$ cat src/rtl/ddr3_arb_pkg.sv
// Shared types for the two-port DDR3 request arbiter and its refresh scheduler.
package ddr3_arb_pkg;

  localparam int AW_DEF = 26;
  localparam int DW_DEF = 16;

  typedef enum logic [1:0] {
    IDLE  = 2'd0,
    ISSUE = 2'd1,
    WAIT  = 2'd2,
    DONE  = 2'd3
  } state_t;

  typedef enum logic [1:0] {
    G_P0  = 2'd0,
    G_P1  = 2'd1,
    G_REF = 2'd2
  } grant_t;

endpackage

$ cat src/rtl/ddr3_refresh_sched.sv
// Refresh interval timer and saturating refresh-debt counter.
// A tick that coincides with a completed refresh leaves the debt unchanged.
module ddr3_refresh_sched #(
  parameter int REFRESH_CYCLES = 779,
  parameter int POSTPONE_MAX   = 8,
  parameter int URGENT_LEVEL   = 4
) (
  input  logic       clk,
  input  logic       reset,
  input  logic       i_refresh_done,
  output logic [3:0] o_debt,
  output logic       o_err_overrun,
  output logic       o_urgent,
  output logic       o_pending
);

  localparam int TW = $clog2(REFRESH_CYCLES + 1);
  localparam logic [TW-1:0] LAST_CNT = TW'(REFRESH_CYCLES - 1);
  localparam logic [3:0] DEBT_MAX = 4'(POSTPONE_MAX);
  localparam logic [3:0] DEBT_URG = 4'(URGENT_LEVEL);

  logic [TW-1:0] r_timer;
  logic [3:0]    r_debt;
  logic          r_err_overrun;
  logic          w_tick;

  assign w_tick = (r_timer == LAST_CNT);

  always_ff @(posedge clk or posedge reset) begin
    if (reset) begin
      r_timer       <= '0;
      r_debt        <= 4'd0;
      r_err_overrun <= 1'b0;
    end else begin
      r_timer <= w_tick ? '0 : r_timer + 1'b1;
      if (w_tick && !i_refresh_done) begin
        // At the postponement limit a tick is lost and flagged instead of counted.
        if (r_debt == DEBT_MAX) begin
          r_err_overrun <= 1'b1;
        end else begin
          r_debt <= r_debt + 4'd1;
        end
      end else if (!w_tick && i_refresh_done && (r_debt != 4'd0)) begin
        r_debt <= r_debt - 4'd1;
      end
    end
  end

  assign o_debt        = r_debt;
  assign o_err_overrun = r_err_overrun;
  assign o_urgent      = (r_debt >= DEBT_URG);
  assign o_pending     = (r_debt != 4'd0);

endmodule

$ cat src/rtl/ddr3_arbiter.sv
// Round-robin arbiter for two requester ports plus refresh, sharing the single
// rd/wr/refresh command interface of ddr3_controller; all outputs registered.
module ddr3_arbiter
  import ddr3_arb_pkg::*;
#(
  parameter int REFRESH_CYCLES = 779,
  parameter int POSTPONE_MAX   = 8,
  parameter int URGENT_LEVEL   = 4,
  parameter int TIMEOUT        = 255,
  parameter int AW             = AW_DEF,
  parameter int DW             = DW_DEF
) (
  input  logic          clk,
  input  logic          reset,
  input  logic          p0_req,
  input  logic          p0_we,
  input  logic [AW-1:0] p0_addr,
  input  logic [DW-1:0] p0_din,
  output logic          p0_ack,
  output logic [DW-1:0] p0_dout,
  input  logic          p1_req,
  input  logic          p1_we,
  input  logic [AW-1:0] p1_addr,
  input  logic [DW-1:0] p1_din,
  output logic          p1_ack,
  output logic [DW-1:0] p1_dout,
  output logic          ddr_rd,
  output logic          ddr_wr,
  output logic          ddr_refresh,
  output logic [AW-1:0] ddr_addr,
  output logic [DW-1:0] ddr_din,
  input  logic [DW-1:0] ddr_dout,
  input  logic          ddr_data_ready,
  input  logic          ddr_busy,
  output logic [3:0]    refresh_debt,
  output logic          err_overrun,
  output logic          err_timeout
);

  localparam int TMW = $clog2(TIMEOUT + 1);
  localparam logic [TMW-1:0] TMO_LIMIT = TMW'(TIMEOUT);

  state_t        r_state, w_state_nxt;
  grant_t        r_grant, w_grant_nxt;
  logic          r_rr;
  logic          r_we;
  logic [AW-1:0] r_addr;
  logic [DW-1:0] r_din;
  logic [TMW-1:0] r_tmo;
  logic          r_got;
  logic          r_ddr_rd, r_ddr_wr, r_ddr_refresh;
  logic          r_p0_ack, r_p1_ack;
  logic [DW-1:0] r_p0_dout, r_p1_dout;
  logic          r_err_timeout;

  logic          w_decide, w_complete, w_timeout, w_enter_done;
  logic          w_urgent, w_pending, w_refresh_done, w_is_read;
  logic          w_sel_p1, w_sel_we;
  logic [AW-1:0] w_sel_addr;
  logic [DW-1:0] w_sel_din;

  ddr3_refresh_sched #(
    .REFRESH_CYCLES(REFRESH_CYCLES),
    .POSTPONE_MAX  (POSTPONE_MAX),
    .URGENT_LEVEL  (URGENT_LEVEL)
  ) u_sched (
    .clk           (clk),
    .reset         (reset),
    .i_refresh_done(w_refresh_done),
    .o_debt        (refresh_debt),
    .o_err_overrun (err_overrun),
    .o_urgent      (w_urgent),
    .o_pending     (w_pending)
  );

  assign w_refresh_done = (r_state == DONE) && (r_grant == G_REF);
  assign w_is_read      = (r_grant != G_REF) && !r_we;
  assign w_enter_done   = (r_state == WAIT) && (w_complete || w_timeout);

  assign w_sel_p1   = (w_grant_nxt == G_P1);
  assign w_sel_we   = w_sel_p1 ? p1_we   : p0_we;
  assign w_sel_addr = w_sel_p1 ? p1_addr : p0_addr;
  assign w_sel_din  = w_sel_p1 ? p1_din  : p0_din;

  always_comb begin
    w_state_nxt = r_state;
    w_grant_nxt = r_grant;
    w_decide    = 1'b0;
    w_complete  = 1'b0;
    w_timeout   = 1'b0;
    case (r_state)
      IDLE: begin
        if (!ddr_busy) begin
          if (w_urgent) begin
            w_decide    = 1'b1;
            w_grant_nxt = G_REF;
          end else if (p0_req && p1_req) begin
            // r_rr remembers the last served port; the other one goes next.
            w_decide    = 1'b1;
            w_grant_nxt = r_rr ? G_P0 : G_P1;
          end else if (p0_req) begin
            w_decide    = 1'b1;
            w_grant_nxt = G_P0;
          end else if (p1_req) begin
            w_decide    = 1'b1;
            w_grant_nxt = G_P1;
          end else if (w_pending) begin
            w_decide    = 1'b1;
            w_grant_nxt = G_REF;
          end
          if (w_decide) begin
            w_state_nxt = ISSUE;
          end
        end
      end
      ISSUE: w_state_nxt = WAIT;
      WAIT: begin
        if (!ddr_busy && (!w_is_read || r_got)) begin
          w_complete  = 1'b1;
          w_state_nxt = DONE;
        end else if (r_tmo == TMO_LIMIT) begin
          w_timeout   = 1'b1;
          w_state_nxt = DONE;
        end
      end
      DONE:    w_state_nxt = IDLE;
      default: w_state_nxt = IDLE;
    endcase
  end

  always_ff @(posedge clk or posedge reset) begin
    if (reset) begin
      r_state       <= IDLE;
      r_grant       <= G_P0;
      r_rr          <= 1'b0;
      r_ddr_rd      <= 1'b0;
      r_ddr_wr      <= 1'b0;
      r_ddr_refresh <= 1'b0;
      r_p0_ack      <= 1'b0;
      r_p1_ack      <= 1'b0;
      r_err_timeout <= 1'b0;
    end else begin
      r_state       <= w_state_nxt;
      r_ddr_rd      <= w_decide && (w_grant_nxt != G_REF) && !w_sel_we;
      r_ddr_wr      <= w_decide && (w_grant_nxt != G_REF) && w_sel_we;
      r_ddr_refresh <= w_decide && (w_grant_nxt == G_REF);
      r_p0_ack      <= w_enter_done && (r_grant == G_P0);
      r_p1_ack      <= w_enter_done && (r_grant == G_P1);
      if (w_timeout) begin
        r_err_timeout <= 1'b1;
      end
      if (w_decide) begin
        r_grant <= w_grant_nxt;
        if (w_grant_nxt != G_REF) begin
          r_rr <= w_sel_p1;
        end
      end
    end
  end

  // Command fields are latched at decision time so requesters may change them after ack.
  always_ff @(posedge clk or posedge reset) begin
    if (reset) begin
      r_we   <= 1'b0;
      r_addr <= '0;
      r_din  <= '0;
    end else if (w_decide && (w_grant_nxt != G_REF)) begin
      r_we   <= w_sel_we;
      r_addr <= w_sel_addr;
      r_din  <= w_sel_din;
    end
  end

  always_ff @(posedge clk or posedge reset) begin
    if (reset) begin
      r_tmo     <= '0;
      r_got     <= 1'b0;
      r_p0_dout <= '0;
      r_p1_dout <= '0;
    end else if (w_decide) begin
      r_tmo <= '0;
      r_got <= 1'b0;
    end else if (r_state == WAIT) begin
      if (!w_timeout) begin
        r_tmo <= r_tmo + 1'b1;
      end
      if (w_is_read && ddr_data_ready && !r_got) begin
        r_got <= 1'b1;
        if (r_grant == G_P1) begin
          r_p1_dout <= ddr_dout;
        end else begin
          r_p0_dout <= ddr_dout;
        end
      end
    end
  end

  assign ddr_rd      = r_ddr_rd;
  assign ddr_wr      = r_ddr_wr;
  assign ddr_refresh = r_ddr_refresh;
  assign ddr_addr    = r_addr;
  assign ddr_din     = r_din;
  assign p0_ack      = r_p0_ack;
  assign p1_ack      = r_p1_ack;
  assign p0_dout     = r_p0_dout;
  assign p1_dout     = r_p1_dout;
  assign err_timeout = r_err_timeout;

endmodule

$ cat config.mk
export PLATFORM = asap7
export DESIGN_NAME = ddr3_arbiter
export DESIGN_NICKNAME = d
export VERILOG_FILES = /design/src/rtl/ddr3_arb_pkg.sv /design/src/rtl/ddr3_refresh_sched.sv /design/src/rtl/ddr3_arbiter.sv
export SDC_FILE = /design/constraint.sdc
export NUM_CORES = 1
export LEC_CHECK = 0
export BUFFER_PORTS_ARGS = -buffer_cell BUFx2_ASAP7_75t_R
export CAP_MARGIN = 10
export CORE_MARGIN = 1
export CORE_UTILIZATION = 23
export CORNER = BC
export DETAILED_ROUTE_END_ITERATION = 10
export SLEW_MARGIN = 5
export SYNTH_ARGS = -nofsm -noshare
export SYNTH_HDL_FRONTEND = slang
export SYNTH_SLANG_ARGS = --single-unit
$ cat constraint.sdc
# times in ps, capacitances in fF
create_clock -name clk -period 210 [get_ports clk]
set_input_delay 21 -clock clk [delete_from_list [all_inputs] [get_ports clk]]
set_output_delay 21 -clock clk [all_outputs]
set_load 2 [all_outputs]
==> results of run 1 <==
==> final timing paths <==
check | startpoint | depth (start not counted) | slack [ps] | endpoint
max | u_sched.r_timer[7] | 8 | 0.2 | u_sched.o_debt[2]
min | p0_addr[19] | 4 | 2 | ddr_addr[19]
max reg2reg | u_sched.r_timer[7] | 8 | 0.2 | u_sched.o_debt[2]
min reg2reg | r_got | 1 | 43 | r_got
max in group asynchronous | reset | 5 | 168 | p0_dout[15]
min in group asynchronous | reset | 5 | 11 | p0_dout[7]
==> cell families (layout without fill, tap and decap cells) <==
family | Yosys count | count (layout) | share of synthesized area [%]
fa+ha+maj | 1 | 1 | 0.227
simple gates | 90 | 90 | 10.0
xor+xnor | 9 | 9 | 1.62
other cells | 1 | 110 | 0.0486
buf+inv | 153 | 492 | 9.74
flops | 110 | 110 | 46.4
compound gates | 263 | 263 | 32.0
==> metrics by stage <==
stage	worst slack (ps)	hold slack [ps]	cell area [sq um]	power (mW)	instances
floorplan	-26.1	25.9	94.7	2.93	736
global placement	-0.946	30.4	114	3.48	1082
detailed placement	-2.80	30.2	114	3.49	1082
CTS	-0.737	0.00128	123	3.97	1195
global route	-6.59	0.0105	126	4.13	1219
finish	0.176	2.33	126	3.97	1219
==> registers in the layout, summed over array words and instances (netlist names), 2 cells and up <==
signal,count
ddr_addr,26
ddr_din,16
p0_dout,16
p1_dout,16
u_sched.r_timer,10
r_tmo,8
u_sched.o_debt,4
r_grant,2
r_state,2
==> layer usage <==
layer / part of all wire [%] / GRT usage (%) / routed length, microns / vias up
M1: - / - / - / 2880
M2: 39 / 14.4 / 965 / 4128
M3: 46 / 11.8 / 1140 / 469
M4: 9.9 / 2.15 / 244 / 111
M5: 5.1 / 2.44 / 126 / 0
M6: 0 / 0 / 0 / 0
M7: 0 / 0 / 0 / -
==> worst max-delay path, cell delays in order, from the launching register on <==
cell and delay (ps):
DFFASRHQNx1 45, AND2x2 18, AND5x2 32, AND3x2 26, FAx1 17, INVx1 9, OA211x2 22, AO21x1 13
AO31x2 15
==> timing repair <==
action / 4_1_cts / 5_1_grt
cloned: 0 / 0
gates resized for setup: 2 / 9
pin swaps: 2 / 9
hold buffers: 97 / 24
endpoints found under the hold margin: 87 / 19
endpoints found under the setup margin: 1 / 37
==> cell type report <==
class / count / share of cell area (%)
tie cells: 110 / 3.83
clock buffers: 11 / 0.929
well taps: 144 / 3.34
clock inverters: 5 / 0.581
multi-input cells: 363 / 31.6
inverters: 109 / 3.87
repair buffers: 367 / 22.7
flip-flops and latches: 110 / 33.2
==> where the power goes <==
group / switching, mW / internal [mW] / leakage, nW
Combinational: 1.05 / 1.13 / 49.0
Clock: 0.296 / 0.151 / 1.29
Sequential: 0.144 / 1.20 / 12.9
Total: 1.49 / 2.48 / 63.2
==> cell usage in the layout (no fill, tap or decap), types with 3 or more instances in the layout <==
cell type,n
OAI21x1,8
XNOR2x2,4
OR2x2,7
BUFx3,42
INVx2,4
OR3x1,11
AND3x1,6
INVx1,104
OR4x1,6
BUFx6f,9
BUFx2,314
AOI21x1,5
OA21x2,126
NOR2x1,5
TIEHIx1,110
DFFASRHQNx1,110
OR5x1,4
OA22x2,43
AO21x1,66
NAND2x1,28
BUFx4,9
OA211x2,5
XOR2x2,4
AND4x1,3
AND2x2,10
==> qor.yml, run 1 <==
vias: 7588
synth-async-reset-ratio_pct: 100
die_x_microns: 21.8
drc: 0
worstSetupPathType: "reg -> reg"
slew_viol_final: 0
yosys_warnings: 1
slew_headroom_pct: 78.4
cp-end-kind: "register"
synth.top_cells.by_area: "DFFASRHQNx1 (46%), OA21x2 (14%), OA22x2 (7.0%)"
fin_setup_tns_ps: 0
area_growth_pct: 39.6
cts-buffers-inserted: 9
ioPinCount: 193
grt.overflow.total: 0
fillCellCount: 1774
coreArea_sq_um: 383
multiInputGateArea_sq_um: 39.7
cp-start-kind: "register"
status: "finished, final reports clean"
die-area_sq_um: 474
setup_violations: 0
die_h_microns: 21.8
post-dp-hpwl_mm: 1.80
yosysTopAreaCell: "DFFASRHQNx1"
synthTopCellsByCount: "OA21x2 (126), DFFASRHQNx1 (110), INVx1 (105), AO21x1 (68), OA22x2 (43)"
h-tree-depth: 3
dr.pass1.iters: 3
ant_nets: 0
vdd_drop_max_v: 0.00807
yosysTopAreaCellShare_pct: 46.4
syn_area_sq_um: 89.9
ys.flop_type: "DFFASRHQNx1"
powerDensity_nw_per_um2: 31600
vias_per_cell: 6.22
critPathArrivalTime_ps: 253
drive_gt1_share_pct: 56.0
cts_num_sinks: 110
seqCellArea_sq_um: 41.7
root_buffer: "BUFx4"
cts_buffer_depth: 2
path_max_fanout: 4
grt_util_all_layers_pct: 6.26
cap_violations: 0
start_util_pct: 23.5
grt_pass1_vias: 7060
wl_mm: 2.47
fmax_mhz: 4770
ys_seq_area_share_pct: 46.4
grt_max_degree: 47
insertedDiodeCount: 0
nNetsFinal: 1179
rows: 72
insertion_delay_ps: 55
gp_congestion: 0.530
grt_pass1_wl_mm: 3.78
tightest_slew_ps: 69.0
synthCells: 627
cts_tree: "built"
wl_per_cell_microns: 2.03
hold_viol: 0
min_period_over_period_pct: 99.9
fin_crit_ps: 210
synth.avg_cell_area_sq_um: 0.143
synth_cell_types: 40
p_leak_nw: 63.2
cts.clk_slew.worst_paths_ps: 27
drt-initial-drc-count: 151
required_ps: 253
final_core_util_pct: 32.8
yosysMostFrequentCell: "OA21x2"
clock_skew_ps: 5.92
rsz0062_at_grt: "yes"
postCtsSetupRepairBufs: 0
numPortBuffers: 192
hp-class: "in -> reg"
ys_ff_latch: 110
Note: power is estimated with default switching activity, not from simulation.
==> run 2: changes to the inputs <==
Settings changed: SYNTH_HIERARCHICAL set to 1, SYNTH_MINIMUM_KEEP_SIZE set to 0.
Clock period 210 ps to 170 ps, I/O delays scaled along.
==> qor.yml, run 2 <==
crit_chain: "AND3x2, NAND2x2, OR2x2, AOI22x1, AO32x2, BUFx6f, BUFx12f, NAND2x1, AOI22x1"
grt.overflow.total: 0  # unchanged
cp_top_family: "simple AND/OR/NAND/NOR gates"
synth-async-reset-ratio_pct: 100  # unchanged
numPortBuffers: 192  # unchanged
worstSetupPathType: "reg -> reg"
die_x_microns: 21.4  # -1.5%
wl_per_cell_microns: 1.81  # -11%
drc: 0  # unchanged
cp-start-kind: "register"
critPathBufInv: 2  # +1
synth.avg_cell_area_sq_um: 0.141  # -2.0%
start_util_pct: 23.4  # -0.064 points
drive_gt1_share_pct: 57.1  # +1.1 points
cts_num_sinks: 110  # unchanged
p_leak_nw: 80.5  # +27%
syn_area_sq_um: 87.0  # -3.3%
synthCells: 619  # -1.3%
final_cell_mix: "BUFx2 (452), INVx1 (145), DFFASRHQNx1 (110), TIEHIx1 (110), BUFx3 (84)"
h-tree-depth: 3  # unchanged
cpMaxStageDelayCell: "DFFASRHQNx1"
setup_ws_ps: -50.3  # -50.5 ps
grt_pass1_vias: 7932  # +12%
rsz0062_at_grt: "yes"
area_growth_pct: 63.3
seqPwrFrac_pct: 32.0  # -1.8 points
largest_register_ffs: 26  # unchanged
cts_tree: "built"
cap_violations: 0  # unchanged
cpPeakStageDelay_ps: 46  # about the same
coreArea_sq_um: 372  # -3.0%
violations: "setup timing"
drt-initial-drc-count: 117  # -23%
grt_pass1_wl_mm: 3.95  # +4.3%
cts_buffer_depth: 2  # unchanged
dr.pass1.iters: 4  # +1
status: "finished, violations left"
synthTopCellsByCount: "INVx1 (151), DFFASRHQNx1 (110), OA21x2 (81), NAND2x1 (53), AOI22x1 (44)"
yosysTopAreaCellShare_pct: 47.9  # +1.6 points
gp_congestion: 0.548  # +3.3%
yosysMostFrequentCell: "INVx1"
slew_headroom_pct: 69.4  # -9.0 points
grt_util_all_layers_pct: 6.67  # +0.41 points
yosys_warnings: 33  # +32
cts-buffers-inserted: 9  # unchanged
grt_max_degree: 43  # -8.5%
hold_viol: 0  # unchanged
vias: 8304  # +9.4%
post-dp-hpwl_mm: 1.65  # -8.0%
ys_seq_area_share_pct: 47.9  # +1.6 points
fmax_mhz: 4540  # -4.8%
power.switching_mw: 2.07  # +39%
clock_skew_ps: 4.25  # -1.66 ps
tightest_slew_ps: 97.8  # +28.8 ps
cp_common_cell: "AOI22x1"
power_frac_comb_pct: 58.0  # +3.1 points
synth_cell_types: 34  # -15%
preCtsSetupSlack_ps: -50.0  # -47.2 ps
nNetsFinal: 1393  # +18%
final_common_cell: "BUFx2"
cts.clk_slew.worst_paths_ps: 25  # -2 ps
slew_viol_final: 0  # unchanged
wl_mm: 2.60  # +4.9%
cp-end-kind: "register"
vdd_drop_max_v: 0.00956  # +19%
ys.flop_type: "DFFASRHQNx1"
hp-class: "in -> reg"
rows: 71  # -1.4%
p_clk_share_pct: 10.0  # -1.2 points
yosysTopAreaCell: "DFFASRHQNx1"
synth.top_cells.by_area: "DFFASRHQNx1 (48%), OA21x2 (9.5%), INVx1 (7.6%)"
p_sw_share_pct: 39.1  # +1.6 points
critPathArrivalTime_ps: 259  # +6 ps
root_buffer: "BUFx4"
min_period_over_period_pct: 130  # +30 points
required_ps: 208  # -44 ps
p_int_mw: 3.22  # +30%
hold_slack_ps: 2.67  # +0.342 ps
path_max_fanout: 13  # +9
fin_crit_ps: 220  # +10.5 ps
setup_violations: 96  # +96
ioPinCount: 193  # unchanged
ys_ff_latch: 110  # unchanged
insertion_delay_ps: 53  # -2 ps
ant_nets: 0  # unchanged
die-area_sq_um: 460  # -3.0%
die_h_microns: 21.4  # -1.5%
insertedDiodeCount: 0  # unchanged
powerDensity_nw_per_um2: 37300  # +18%
vias_per_cell: 5.81  # -6.7%
==> run 2: cell count changes after synthesis, moves of 9 or more <==
cell,previous run,this run
OA22x2,43,0
NAND2x1,28,53
BUFx3,23,14
OA21x2,126,81
AOI22x1,0,44
INVx1,105,151
AO21x1,68,41
==> run 2: path summary, 6_finish.rpt <==
check,from,endpoint,cells past startpoint,slack (ps)
min,p1_addr[18],ddr_addr[18],5,3
max in group asynchronous,reset,ddr_addr[5],5,132
min reg2reg,ddr_din[2],ddr_din[2],1,39
max reg2reg,u_sched/o_debt[1],ddr_addr[1],9,-50
min in group asynchronous,reset,u_sched/r_timer[5],4,9
max,u_sched/o_debt[1],ddr_addr[1],9,-50
==> run 2: per-stage QoR <==
stage	cell area (sq um)	setup TNS (ps)	std cells	power (mW)	utilization [%]
3_5_place_dp	114	-3219	1109	4.31	30.8
3_3_place_gp	114	-3125	1109	4.30	30.8
5_1_grt	142	-3787	1430	5.49	38.2
6_report	142	-3186	1430	5.29	38.2
2_1_floorplan	92.2	-3254	727	3.54	-
4_1_cts	138	-3310	1386	5.20	37.1
==> run 2: kinds of logic (layout without fill, tap and decap cells) <==
| group | count (synthesis) | after routing | synth area share (%) |
|---|---|---|---|
| compound gates | 198 | 198 | 26.6 |
| xor+xnor | 8 | 8 | 1.47 |
| fa+ha+maj | 1 | 1 | 0.235 |
| buf+inv | 183 | 741 | 11.3 |
| flops | 110 | 110 | 47.9 |
| other cells | 2 | 110 | 0.101 |
| simple gates | 117 | 120 | 12.4 |
==> run 2: power groups by stage <==
stage               Sequential (mW)  Clock [mW]  Combinational [mW]
floorplan                      1.73           0                1.81
global placement               1.72           0                2.57
detailed placement             1.72           0                2.59
CTS                            1.69       0.540                2.97
global route                   1.72       0.567                3.21
finish                         1.70       0.529                3.07
==> run 2: timing repair <==
| item | CTS | global route |
|---|---|---|
| resized for setup | 46 | 17 |
| hold buffers | 232 | 31 |
| cloned | 11 | 0 |
| pin swaps | 49 | 19 |
| setup buffers | 21 | 16 |
| setup endpoints to repair | 96 | 100 |
| hold endpoints to repair | 101 | 33 |
==> run 2: metal layers <==
| metal | wire length [microns] | up-vias | part of all wire, % | GRT usage (%) |
|---|---|---|---|---|
| M1 | - | 3209 | - | - |
| M2 | 935 | 4458 | 36 | 14.4 |
| M3 | 1290 | 540 | 50 | 13.7 |
| M4 | 277 | 97 | 11 | 2.59 |
| M5 | 90 | 0 | 3.5 | 1.83 |
| M6 | 0 | 0 | 0 | 0 |
| M7 | 0 | - | 0 | 0 |
==> run 2: area by class of cell <==
cell class,count,area [sq um]
clock buffer,9,0.919
clock inverter,6,1.08
fill,1651,230
inverter,154,6.90
multi-input combinational,327,36.4
sequential,110,41.7
tap,142,4.14
tie,110,4.81
timing repair buffer,572,46.1
==> run 2: worst reg2reg max path: stages, from the launching register on <==
cell         delay [ps]
DFFASRHQNx1          46
AND3x2               27
NAND2x2               9
OR2x2                19
AOI22x1              12
AO32x2               29
BUFx6f               20
BUFx12f              20
NAND2x1              14
AOI22x1              11
